### config.mk
export PLATFORM = asap7
export DESIGN_NAME = pe_tile_scheduler
export DESIGN_NICKNAME = d
export VERILOG_FILES = /design/src/rtl/pe_tile_scheduler_pkg.sv /design/src/rtl/pe_tile_scheduler.sv
export SDC_FILE = /design/constraint.sdc
export NUM_CORES = 1
export LEC_CHECK = 0
export ABC_AREA = 1
export BUFFER_PORTS_ARGS = -buffer_cell BUFx2_ASAP7_75t_R
export CORE_UTILIZATION = 35
export CORNER = BC
export CTS_BUF_LIST = BUFx16f_ASAP7_75t_R
export DETAILED_ROUTE_END_ITERATION = 8
export HOLD_SLACK_MARGIN = 8.0
export PLACE_DENSITY_LB_ADDON = 0.3
export SYNTH_ARGS = -nofsm -noshare
export SYNTH_HDL_FRONTEND = slang
export SYNTH_SLANG_ARGS = --single-unit
### constraint.sdc
# times in ps, capacitances in fF
create_clock -name clk -period 240 [get_ports clk]
set_input_delay 36 -clock clk [delete_from_list [all_inputs] [get_ports clk]]
set_output_delay 36 -clock clk [all_outputs]
set_load 0.5 [all_outputs]
### src/rtl/pe_tile_scheduler_pkg.sv
// Shared constants for the PE tile scheduler: FSM encodings (equal to top_level_state values)
// and peArray geometry.
package pe_tile_scheduler_pkg;

    localparam logic [2:0] ST_IDLE   = 3'd0;
    localparam logic [2:0] ST_LOAD_W = 3'd1;
    localparam logic [2:0] ST_CALC   = 3'd3;
    localparam logic [2:0] ST_FLUSH  = 3'd4;
    localparam logic [2:0] ST_DONE   = 3'd5;

    localparam int PE_LAT = 3;
    localparam int TN     = 16;
    localparam int TM     = 4;

    // Last CALC count: the streamed pixels plus the peArray pipeline drain.
    function automatic logic [8:0] calc_last(input logic [7:0] ts);
        return {1'b0, ts} + 9'(PE_LAT);
    endfunction

endpackage

### src/rtl/pe_tile_scheduler.sv
// Sequences one convolution tile through peArray: weight loads, pixel streaming per
// input group, and psum-buffer handoff per output group.
module pe_tile_scheduler
    import pe_tile_scheduler_pkg::*;
#(
    parameter int IG_W = 4,
    parameter int OG_W = 4,
    parameter int DA_W = 12
) (
    input  logic                 clk,
    input  logic                 rst,
    input  logic                 start,
    input  logic [7:0]           cfg_tile_size,
    input  logic [IG_W-1:0]      cfg_in_grp,
    input  logic [OG_W-1:0]      cfg_out_grp,
    input  logic [7:0]           cfg_pb_base,
    output logic                 w_req,
    output logic [IG_W+OG_W-1:0] w_grp,
    input  logic                 w_ack,
    output logic                 d_re,
    output logic [DA_W-1:0]      d_ra,
    output logic [2:0]           top_level_state,
    output logic [7:0]           pb_addr,
    output logic                 new_tile,
    output logic [7:0]           tile_size,
    input  logic                 pe_finish_flg,
    output logic                 post_req,
    input  logic                 post_ack,
    output logic                 busy,
    output logic                 done,
    output logic                 err_timeout
);

    logic [2:0]      state_q, state_d;
    logic [8:0]      cnt_q, cnt_d;
    logic [IG_W-1:0] ig_q, ig_d;
    logic [OG_W-1:0] og_q, og_d;
    logic [DA_W-1:0] ig_base_q, ig_base_d;
    logic [7:0]      tile_size_q, tile_size_d;
    logic [7:0]      pb_base_q, pb_base_d;
    logic [IG_W-1:0] in_grp_q, in_grp_d;
    logic [OG_W-1:0] out_grp_q, out_grp_d;
    logic            err_q, err_d;
    logic [DA_W-1:0] ig_step;

    // Each input group occupies tile_size+1 consecutive data-buffer words.
    assign ig_step = DA_W'(tile_size_q) + DA_W'(1);

    always_comb begin
        state_d     = state_q;
        cnt_d       = cnt_q;
        ig_d        = ig_q;
        og_d        = og_q;
        ig_base_d   = ig_base_q;
        tile_size_d = tile_size_q;
        pb_base_d   = pb_base_q;
        in_grp_d    = in_grp_q;
        out_grp_d   = out_grp_q;
        err_d       = err_q;
        case (state_q)
            ST_IDLE: begin
                if (start) begin
                    state_d     = ST_LOAD_W;
                    tile_size_d = cfg_tile_size;
                    pb_base_d   = cfg_pb_base;
                    in_grp_d    = cfg_in_grp;
                    out_grp_d   = cfg_out_grp;
                    ig_d        = '0;
                    og_d        = '0;
                    ig_base_d   = '0;
                    cnt_d       = '0;
                    err_d       = 1'b0;
                end
            end
            ST_LOAD_W: begin
                if (w_ack) begin
                    state_d = ST_CALC;
                    cnt_d   = '0;
                end
            end
            ST_CALC: begin
                // The schedule never stalls: a missing finish flag is only recorded.
                if (cnt_q == calc_last(tile_size_q)) begin
                    if (!pe_finish_flg) begin
                        err_d = 1'b1;
                    end
                    if (ig_q < in_grp_q) begin
                        ig_d      = ig_q + 1'b1;
                        ig_base_d = ig_base_q + ig_step;
                        state_d   = ST_LOAD_W;
                    end else begin
                        state_d = ST_FLUSH;
                    end
                end else begin
                    cnt_d = cnt_q + 1'b1;
                end
            end
            ST_FLUSH: begin
                if (post_ack) begin
                    if (og_q < out_grp_q) begin
                        og_d      = og_q + 1'b1;
                        ig_d      = '0;
                        ig_base_d = '0;
                        state_d   = ST_LOAD_W;
                    end else begin
                        state_d = ST_DONE;
                    end
                end
            end
            ST_DONE: begin
                state_d = ST_IDLE;
            end
            default: begin
                state_d = ST_IDLE;
            end
        endcase
    end

    always_ff @(posedge clk or posedge rst) begin
        if (rst) begin
            state_q     <= ST_IDLE;
            cnt_q       <= '0;
            ig_q        <= '0;
            og_q        <= '0;
            ig_base_q   <= '0;
            tile_size_q <= '0;
            pb_base_q   <= '0;
            in_grp_q    <= '0;
            out_grp_q   <= '0;
            err_q       <= 1'b0;
        end else begin
            state_q     <= state_d;
            cnt_q       <= cnt_d;
            ig_q        <= ig_d;
            og_q        <= og_d;
            ig_base_q   <= ig_base_d;
            tile_size_q <= tile_size_d;
            pb_base_q   <= pb_base_d;
            in_grp_q    <= in_grp_d;
            out_grp_q   <= out_grp_d;
            err_q       <= err_d;
        end
    end

    // Outputs decode straight from flops so an async reset clears them immediately.
    assign top_level_state = state_q;
    assign busy            = (state_q != ST_IDLE);
    assign done            = (state_q == ST_DONE);
    assign w_req           = (state_q == ST_LOAD_W);
    assign post_req        = (state_q == ST_FLUSH);
    assign w_grp           = {og_q, ig_q};
    assign d_re            = (state_q == ST_CALC) && (cnt_q <= {1'b0, tile_size_q});
    assign d_ra            = d_re ? (ig_base_q + DA_W'(cnt_q)) : '0;
    assign new_tile        = (state_q == ST_CALC) && (ig_q == '0);
    assign tile_size       = tile_size_q;
    assign pb_addr         = pb_base_q;
    assign err_timeout     = err_q;

endmodule

==> results of run 1 <==
-- power groups by stage --
stage,logic [W],clock network (W),registers [W]
3_3_place_gp,0.00194,0,0.000581
2_1_floorplan,0.00152,0,0.000561
4_1_cts,0.00213,0.000543,0.000558
6_report,0.00225,0.000538,0.000556
3_5_place_dp,0.00195,0,0.000583
5_1_grt,0.00234,0.000556,0.000563
-- through the flow --
stage	hold WS, ps	instance area (um^2)	TNS (ps)
finish	16.0	95.1	-552
global route	18.0	95.1	-801
CTS	16.0	92.9	-558
detailed placement	40.4	86.6	-30.6
global placement	39.7	86.6	-12.1
floorplan	38.3	74.1	-110
-- cell families (layout without fill, tap and decap cells) --
kind of cell             count (synthesis)  after routing  synth area share
AND/OR/NAND/NOR                        229            229             0.301
AO/OA/AOI/OAI                          129            129             0.192
buffers and inverters                  126            295             0.100
flip-flops                              57             57             0.301
XOR/XNOR                                39             39            0.0877
adder cells (fa/ha/maj)                  8              8            0.0177
other                                    1             57          0.000610
-- layout make-up --
class	instances	area (um^2)	area share
inverters	94	4.26	0.0448
clock buffers	9	2.89	0.0304
multi-input cells	405	44.1	0.464
flip-flops and latches	57	21.6	0.227
repair buffers	185	16.2	0.171
clock inverters	7	0.467	0.00491
well taps	104	3.03	0.0319
tie cells	57	2.49	0.0262
-- cells in the mapped netlist --
| cell | number | area [um^2] |
|---|---|---|
| OR3x1 | 1 | 0.0875 |
| DFFASRHQNx1 | 57 | 21.6 |
| INVx3 | 1 | 0.0729 |
| BUFx2 | 20 | 1.46 |
| AND2x2 | 19 | 1.66 |
| AND3x1 | 41 | 3.59 |
| AOI22x1 | 4 | 0.583 |
| NAND3x1 | 6 | 0.962 |
| AO32x1 | 1 | 0.117 |
| OAI21x1 | 40 | 4.67 |
| OR2x2 | 5 | 0.437 |
| XOR2x1 | 2 | 0.350 |
| OR4x1 | 4 | 0.408 |
| BUFx12f | 1 | 0.262 |
| TIEHIx1 | 1 | 0.0437 |
| AO22x1 | 2 | 0.262 |
| NAND2x2 | 10 | 1.46 |
| FAx1 | 3 | 0.612 |
| OA21x2 | 8 | 0.816 |
| BUFx6f | 4 | 0.583 |
| AND5x1 | 1 | 0.117 |
| BUFx4f | 2 | 0.233 |
| XNOR2x2 | 7 | 1.12 |
| INVx2 | 5 | 0.292 |
| NOR2x1 | 55 | 4.81 |
| OA211x2 | 2 | 0.233 |
| INVx1 | 88 | 3.85 |
| MAJx2 | 5 | 0.656 |
| NAND2x1 | 80 | 7.00 |
| XOR2x2 | 30 | 4.81 |
| AO21x1 | 46 | 4.02 |
| NOR3x1 | 4 | 0.642 |
| BUFx3 | 5 | 0.437 |
| AND4x1 | 1 | 0.102 |
| AOI21x1 | 26 | 3.03 |
| NOR2x2 | 2 | 0.292 |
-- sequential cells by signal, indices dropped and copies added (netlist names) --
register and count:
ig_q 4, og_q 4, in_grp_q 4, top_level_state 3, err_timeout 1, cnt_q 9, tile_size 8, pb_addr 8
out_grp_q 4, ig_base_q 12
-- repair_timing --
action | in CTS | in global routing
pin swaps | 21 | 37
cloned | 2 | 2
setup endpoints to repair | 34 | 40
hold buffers | 0 | 0
gates resized for setup | 27 | 23
setup buffers | 24 | 10
-- routing by layer --
layer  part of all wire  global-route usage
M2                 0.40               0.177
M3                 0.49               0.149
M4                0.098              0.0283
M5                0.020              0.0160
M6                    0                   0
M7                    0                   0
-- how the worst min path moves through the flow --
stage	start	to	slack, ps
after detailed placement	err_timeout$_DFFE_PP0P_	err_timeout$_DFFE_PP0P_	40
after global placement	err_timeout$_DFFE_PP0P_	err_timeout$_DFFE_PP0P_	40
final	rst	pb_addr[0]$_DFFE_PP0P_	16
after CTS	rst	pb_addr[3]$_DFFE_PP0P_	16
after global routing	rst	pb_addr[3]$_DFFE_PP0P_	18
after floorplan	err_timeout$_DFFE_PP0P_	err_timeout$_DFFE_PP0P_	38
==> results.md, run 1 <==
- Number of remaining DRC errors: 0
- Largest net degree at the start of global routing: between 40 and 50
- M2 WL: 648 um
- Critical path type: register to output pin
- Worst-Skew Late Latency: 39 ps
- Post-route clock period utilization: 1.15
- Port Buffers: 75
- CP Launch Type: register
- Crit path DAT: about 240 ps
- Post-synthesis sequential area ratio: 0.301
- Violated checks: negative setup slack
- Hold Fails Final Rpt: 0
- Worst path depth: 10
- Die width: 16.3 um
- Unrepaired setup endpoints after global routing: yes
- Global route overflow: 0
- Clock power share: 0.161
- Gate power share: 0.672
- First-pass GRT wire length: 2610 um
- Flops & latches, synth: 57
- Share of post-route cells with drive strength above 1: 0.382
- 1st-pass router iterations: 4
- Dpl cells: between 800 and 900
- Seq pwr share: 0.166
- Synth Instances: between 500 and 600
- Die ar.: approximately 270 um^2
- CTS max path bufs: 2
- Core area: roughly 200 um^2
- Vias per cell: around 6.2
- Average wire per standard cell: between 1.5 and 2 um
- Routed Wire Length: 1640 um
- Peak supply drop: between 7 and 8 mV
- DR WL M4: ~160 um
- CP delay by family, top: buffers and inverters
- # fillers: 1034
- Reg2Reg Depth: 11
- Fin. max-slew vios: 0
- Num ports: 76
- DR WL M3: a little under 800 um
- Sw Ratio: 0.438
- Internal: approximately 0.0019 W
- Die Ht: between 15 and 20 um
- Commonest cells after routing, fill and taps aside: BUFx3, INVx1, NAND2x1, BUFx2
- Critical Path End: d_ra[2]
- CP required: between 200 and 250 ps
- Leakage: around 61 nW
- Final nets: 842
- DP Wirelength: approximately 1300 um
- Crit-path cells: BUFx3 -> INVx1 -> NOR2x1 -> MAJx2 -> INVx1 -> OAI21x1 -> AOI21x1 -> BUFx6f -> AND3x1 -> BUFx3
- Crit-path max FO: 7
- H-tree depth: 3
- CP Capture Type: output pin
- GRT Total Usage: 0.0759
- Root buffer cell: BUFx16f
- Actual slew at the worst max-slew pin: between 80 and 90 ps
- Clk slew on worst S/H paths: between 8 and 9 ps
- TritonCTS Buffers: 9
- Synthesized area: about 72 um^2
- Status: complete, but fails checks
- R2r startpoint: cnt_q[3]$_DFFE_PP0P_
- Overall Power: ~0.0033 W
- Vias in the first global route: about 5400
- Crit-path slowest cell: DFFASRHQNx1
- Gpl congestion: around 0.6
- Utilization after layout: 0.475
- Crit path buf inv count: 5
- Max Clock Skew: ~4.2 ps
- CP max stage delay: 54 ps
- R2R setup slack: -11 ps
- Max-cap violations: 0
- Dpl ws: -5.97 ps
- Relative slew slack: 0.734
- DR iter-0 viols: 90
- Area delta synth->final: 32.6%
- Setup ws final: -35.6 ps
- Minimum clock period: 276 ps
- Most common library cell in the layout ignoring fill and taps: BUFx3
- Final setup violation count: 35
- FMAX: 3630 MHz
- Reg-to-Reg End: ig_base_q[9]$_DFFE_PP0P_
- NetSw: 0.00146 W
- Rows: 52
- Vias: around 5700
- Count of cell types in the netlist: 36
- Starting Density: 0.358
- Mean Syn Cell Area: between 0.1 and 0.15 um^2
- CTS tree: built
- Worst Setup SP: tile_size[5]$_DFFE_PP0P_
- HP Class: primary input to async pin
- Final ANT Viol Nets: 0
- Clock Sink Count: between 50 and 60
- Yosys warning count: 1
- Antenna cells: 0
- Power Density: around 35000 nW/um^2
- Final Non-Filler Cells: 918
(Power assumes the default switching activity.)
==> run 2, diff against run 1 <==
--- a/config.mk
+++ b/config.mk
@@ -11,6 +11,7 @@
 export CORNER = BC
 export CTS_BUF_LIST = BUFx16f_ASAP7_75t_R
 export DETAILED_ROUTE_END_ITERATION = 8
+export GPL_TIMING_DRIVEN = 0
 export HOLD_SLACK_MARGIN = 8.0
 export PLACE_DENSITY_LB_ADDON = 0.3
 export SYNTH_ARGS = -nofsm -noshare
==> results.md, run 2 (synthesis gave the netlist of run 1 again) <==
- Status: complete, but fails checks
- Violated checks: negative setup slack
- FMAX: 3590 MHz (-1.1%)
- Unrepaired setup endpoints after global routing: yes
- Area delta synth->final: 31.2%
- GRT Total Usage: 0.0739 (-0.00202)
- Top cell by count, worst path: INVx2
- Hold Fails Final Rpt: 0 (unchanged)
- Multi-input logic area: 44.0 um^2 (-0.17%)
- CTS tree: built
- CTS max path bufs: 2 (unchanged)
- H-tree depth: 3 (unchanged)
- Final Non-Filler Cells: 901 (-1.9%)
- Crit path buf inv count: 4 (-1)
- M2 WL: 697 um (+7.6%)
- CP max stage delay: 41 ps (-13 ps)
- Clk slew on worst S/H paths: 8 ps (about the same)
- Starting Density: 0.358 (unchanged)
- DR WL M4: 134 um (-16%)
- Die ar.: 266 um^2 (unchanged)
- Global route overflow: 0 (unchanged)
- First-pass GRT wire length: 2490 um (-4.5%)
- 1st-pass router iterations: 3 (-1)
- Root buffer cell: BUFx16f
- Final ANT Viol Nets: 0 (unchanged)
- Routed Wire Length: 1610 um (-2.1%)
- # hold bufs at CTS: 0 (unchanged)
- Power Density: 35400 nW/um^2 (+0.86%)
- DR iter-0 viols: 51 (-43%)
- Share of post-route cells with drive strength above 1: 0.374 (-0.00816)
- R2R setup slack: -27 ps (-16 ps)
- Critical path type: register to output pin
- Leakage: 59.5 nW (-1.6%)
- DP Wirelength: 1190 um (-7.0%)
- Vias per cell: 6.18 (+0.12%)
- Final nets: 825 (-2.0%)
- Dpl ws: -36.1 ps (-30.1 ps)
- Overall Power: 0.00333 W (-0.24%)
- Vias: 5565 (-1.7%)
- Most common library cell in the layout ignoring fill and taps: INVx1
- Average wire per standard cell: 1.78 um (-0.23%)
- Port Buffers: 74 (-1.3%)
- CP required: 204 ps (about the same)
- Gpl congestion: 0.554 (-8.0%)
- Relative slew slack: 0.587 (-0.147)
- Peak supply drop: 10.9 mV (+46%)
- Minimum clock period: 279 ps (+3.10 ps)
- Worst path depth: 10 (unchanged)
- Die width: 16.3 um (unchanged)
- Max-cap violations: 0 (unchanged)
- Commonest cells after routing, fill and taps aside: INVx1, BUFx2, NAND2x1, BUFx3
- Worst Setup SP: cnt_q[5]$_DFFE_PP0P_
- Core area: 200 um^2 (unchanged)
- Setup ws final: -38.7 ps (-3.10 ps)
- CP delay by family, top: buffers and inverters
- Die Ht: 16.3 um (unchanged)
- Worst hold margin: 20.8 ps (+4.78 ps)
- DR WL M3: 738 um (-7.3%)
- Top flop regs: ig_base_q: 12 flops, cnt_q: 9 flops
- Reg2Reg Depth: 14 (+3)
- TritonCTS Buffers: 9 (unchanged)
- Vias in the first global route: 4935 (-8.5%)
- Final setup violation count: 39 (+11%)
- Post-route clock period utilization: 1.16 (+0.0129)
- # fillers: 1071 (+3.6%)
- Design Area, Final: 94.0 um^2 (-1.1%)
- Dpl cells: 824 (-4.7%)
- Number of flip-flops under the largest register name: 12 (unchanged)
- Number of remaining DRC errors: 0 (unchanged)
- Fin. max-slew vios: 0 (unchanged)
- CP Launch Type: register
- R2r startpoint: tile_size[1]$_DFFE_PP0P_
- CP Capture Type: output pin
- Num ports: 76 (unchanged)
- Critical Path End: d_ra[10]
- Rows: 52 (unchanged)
- Crit-path slowest cell: DFFASRHQNx1
- Area of placed instances: 82.9 um^2 (-4.2%)
- Crit-path cells: BUFx6f -> XNOR2x2 -> AND2x4 -> INVx2 -> OR2x2 -> OA21x2 -> AOI21x1 -> INVx2 -> NOR3x1 -> BUFx3
- Actual slew at the worst max-slew pin: 132 ps (+47.1 ps)
- Largest net degree at the start of global routing: 37 (-20%)
- Largest Register: ig_base_q
- HP Class: primary input to register
- Antenna cells: 0 (unchanged)
- Max Clock Skew: 2.62 ps (-1.56 ps)
- Crit path DAT: 243 ps (+3 ps)
- Worst-Skew Late Latency: 37 ps (about the same)
- FF+latch area: 21.6 um^2 (unchanged)
- Reg-to-Reg End: cnt_q[1]$_DFFE_PP0P_
- Crit-path max FO: 7 (unchanged)
- Clock Sink Count: 57 (unchanged)
run 2: worst min path at each step:
| stage | cells past startpoint | slack, ps | endpoint | from |
|---|---|---|---|---|
| 6_report | 3 | 21 | pb_addr[1]$_DFFE_PP0P_ | cfg_pb_base[1] |
| 4_1_cts | 3 | 19 | pb_addr[1]$_DFFE_PP0P_ | cfg_pb_base[1] |
| 5_1_grt | 3 | 19 | pb_addr[1]$_DFFE_PP0P_ | cfg_pb_base[1] |
| 3_3_place_gp | 1 | 41 | err_timeout$_DFFE_PP0P_ | err_timeout$_DFFE_PP0P_ |
| 3_5_place_dp | 1 | 41 | err_timeout$_DFFE_PP0P_ | err_timeout$_DFFE_PP0P_ |
| 2_1_floorplan | 1 | 38 | err_timeout$_DFFE_PP0P_ | err_timeout$_DFFE_PP0P_ |
run 2: stage by stage:
step | util | setup TNS (ps)
2_1_floorplan | - | -110
3_3_place_gp | 0.413 | -958
3_5_place_dp | 0.414 | -975
4_1_cts | 0.457 | -850
5_1_grt | 0.470 | -1260
6_report | 0.470 | -923
run 2: final cells by class:
cell class	instances	area share
flip-flops and latches	57	0.230
plain buffers	32	0.0367
clock inverters	7	0.00419
well taps	104	0.0323
clock buffers	9	0.0307
repair buffers	136	0.125
inverters	94	0.0464
multi-input cells	405	0.468
tie cells	57	0.0265
run 2: what timing repair did:
item	in CTS	in global routing
setup buffers	39	20
pin swaps	29	24
endpoints found under the setup margin	37	40
resized for setup	53	12
gates cloned	1	1
run 2: power by group:
| group | switching (W) | internal [W] |
|---|---|---|
| clock network | 0.000180 | 0.000348 |
| logic | 0.00119 | 0.00107 |
| registers | 0.0000874 | 0.000466 |
| total | 0.00145 | 0.00188 |
run 2: worst register-to-register path, delay by kind of cell, from the launching register on:
kind | cells | stage delay [ps]
buf+inv | 4 | 70
xor+xnor | 1 | 21
flops | 1 | 44
simple gates | 7 | 86
compound gates | 2 | 32
run 2: metal layers:
metal / part of all wire / up-vias / GRT usage
M1: - / 2192 / -
M2: 0.43 / 3073 / 0.186
M3: 0.46 / 267 / 0.134
M4: 0.083 / 33 / 0.0206
M5: 0.022 / 0 / 0.0215
M6: 0 / 0 / 0
M7: 0 / - / 0
==> run 3, diff against run 2 <==
--- a/config.mk
+++ b/config.mk
@@ -14,6 +14,7 @@
 export GPL_TIMING_DRIVEN = 0
 export HOLD_SLACK_MARGIN = 8.0
 export PLACE_DENSITY_LB_ADDON = 0.3
+export SETUP_SLACK_MARGIN = 50.0
 export SYNTH_ARGS = -nofsm -noshare
 export SYNTH_HDL_FRONTEND = slang
 export SYNTH_SLANG_ARGS = --single-unit
==> results.md, run 3 (synthesis gave the netlist of run 1 again) <==
- Die ar.: 266 um^2 (unchanged)
- Die Ht: 16.3 um (unchanged)
- Routed Wire Length: 1700 um (+5.7%)
- Final setup violation count: 41 (+5.1%)
- Top flop regs: ig_base_q: 12 flops, cnt_q: 9 flops
- Largest Register: ig_base_q
- CP Launch Type: register
- Unrepaired setup endpoints after global routing: yes
- Minimum clock period: 277 ps (-1.92 ps)
- Number of remaining DRC errors: 0 (unchanged)
- Port Buffers: 74 (unchanged)
- Global route overflow: 0 (unchanged)
- # hold bufs at CTS: 0 (unchanged)
- CTS max path bufs: 2 (unchanged)
- Clock Sink Count: 57 (unchanged)
- Share of post-route cells with drive strength above 1: 0.414 (+0.0397)
- Clk slew on worst S/H paths: 8 ps (about the same)
- Gpl congestion: 0.563 (+1.6%)
- Starting Density: 0.358 (unchanged)
- DR iter-0 viols: 79 (+55%)
- TritonCTS Buffers: 9 (unchanged)
- Peak supply drop: 9.60 mV (-12%)
- First-pass GRT wire length: 2620 um (+5.3%)
- Fin Setup TNS: -1121 ps (-198 ps)
- Hold Fails Final Rpt: 0 (unchanged)
- Final ANT Viol Nets: 0 (unchanged)
- Post-route clock period utilization: 1.15 (-0.00800)
- Antenna cells: 0 (unchanged)
- Root buffer cell: BUFx16f
- Worst hold margin: 17.2 ps (-3.64 ps)
- Critical path type: register to output pin
- Largest net degree at the start of global routing: 32 (-14%)
- Final nets: 867 (+5.1%)
- Vias per cell: 6.08 (-1.6%)
- Crit-path max FO: 5 (-2)
- Power Density: 37900 nW/um^2 (+6.9%)
- DP Wirelength: 1190 um (-0.19%)
- Number of flip-flops under the largest register name: 12 (unchanged)
- Vias: 5733 (+3.0%)
- HP Class: primary input to async pin
- Fin. max-slew vios: 0 (unchanged)
- Max Clock Skew: 2.84 ps (+0.228 ps)
- Setup ws final: -36.7 ps (+1.92 ps)
- Leakage: 66.8 nW (+12%)
- Core area: 200 um^2 (unchanged)
- Area of placed instances: 83.0 um^2 (+0.16%)
- CP required: 204 ps (about the same)
- Design Area, Final: 99.8 um^2 (+6.2%)
- Area delta synth->final: 39.3%
- Worst-Skew Late Latency: 37 ps (about the same)
- Commonest cells after routing, fill and taps aside: BUFx3, NAND2x1, INVx1, BUFx2
- CP Capture Type: output pin
- FMAX: 3610 MHz (+0.69%)
- CTS tree: built
- Violated checks: negative setup slack
- Actual slew at the worst max-slew pin: 98.1 ps (-34.2 ps)
- Crit path DAT: 241 ps (-2 ps)
- Relative slew slack: 0.694 (+0.107)
- Max-cap violations: 0 (unchanged)
- Rows: 52 (unchanged)
- Num ports: 76 (unchanged)
- Most common library cell in the layout ignoring fill and taps: BUFx3
- 1st-pass router iterations: 3 (unchanged)
- # fillers: 1076 (+0.47%)
- Status: complete, but fails checks
- H-tree depth: 3 (unchanged)
- GRT Total Usage: 0.0783 (+0.00437)
- Vias in the first global route: 5218 (+5.7%)
- Average wire per standard cell: 1.80 um (+1.0%)
- Die width: 16.3 um (unchanged)
==> run 3: cell types whose count changed in the layout (fill, tap and decap cells not counted), sizes merged <==
| cell | previous run | this run |
|---|---|---|
| BUF | 177 | 219 |
==> run 3: routing by layer <==
layer	GRT usage	vias up	wire length [um]
M7	0	-	0
M6	0	0	0
M5	0.0208	0	42
M4	0.0221	41	140
M3	0.149	274	802
M2	0.191	3144	712
M1	-	2274	-
==> run 3: per-stage QoR <==
step           setup slack [ps]  utilization  power (W)  instances
4_1_cts                   -38.0        0.479    0.00357        911
5_1_grt                   -48.9        0.499    0.00392        943
3_5_place_dp              -35.3        0.415    0.00239        824
3_3_place_gp              -33.2        0.413    0.00238        823
2_1_floorplan             -9.02            -    0.00209        645
6_report                  -36.7        0.499    0.00378        943
==> run 3: final cells by class <==
type / count / area, um^2 / share of cell area
multi-input cells: 405 / 44.1 / 0.442
flip-flops and latches: 57 / 21.6 / 0.216
repair buffers: 178 / 16.8 / 0.168
inverters: 94 / 4.53 / 0.0454
plain buffers: 32 / 3.95 / 0.0396
well taps: 104 / 3.03 / 0.0304
clock buffers: 9 / 2.89 / 0.0289
tie cells: 57 / 2.49 / 0.0250
clock inverters: 7 / 0.452 / 0.00453
==> run 3: worst paths after layout <==
kind / start / to / slack [ps] / cells after the start
worst max-delay path: cnt_q[0]$_DFFE_PP0P_ / d_ra[8] / -37 / 11
worst min-delay path: rst / pb_addr[1]$_DFFE_PP0P_ / 17 / 2
worst min register to register: err_timeout$_DFFE_PP0P_ / err_timeout$_DFFE_PP0P_ / 40 / 1
max in group asynchronous: rst / cnt_q[0]$_DFFE_PP0P_ / 162 / 3
min in group clk: cfg_pb_base[3] / pb_addr[3]$_DFFE_PP0P_ / 19 / 3
worst max register to register: tile_size[1]$_DFFE_PP0P_ / ig_base_q[8]$_DFFE_PP0P_ / -33 / 15
==> run 3: repair_timing <==
action,4_1_cts,5_1_grt
pin swaps,41,56
cloned,2,2
setup buffers,69,30
gates resized for setup,92,26
setup endpoints to repair,71,61
==> run 3: worst max-delay path, cell delays in order (launching register included) <==
cell,delay (ps)
DFFASRHQNx1,41
BUFx6f,17
NOR2x2,11
FAx1,17
INVx1,14
NAND3x1,14
AO21x1,19
OAI21x1,10
AO21x1,18
XNOR2x2,21
NOR2x1,7
BUFx3,14
==> run 3: power by group <==
group | internal, W | switching, W
Clock | 0.000350 | 0.000186
Sequential | 0.000476 | 0.0000908
Combinational | 0.00136 | 0.00132
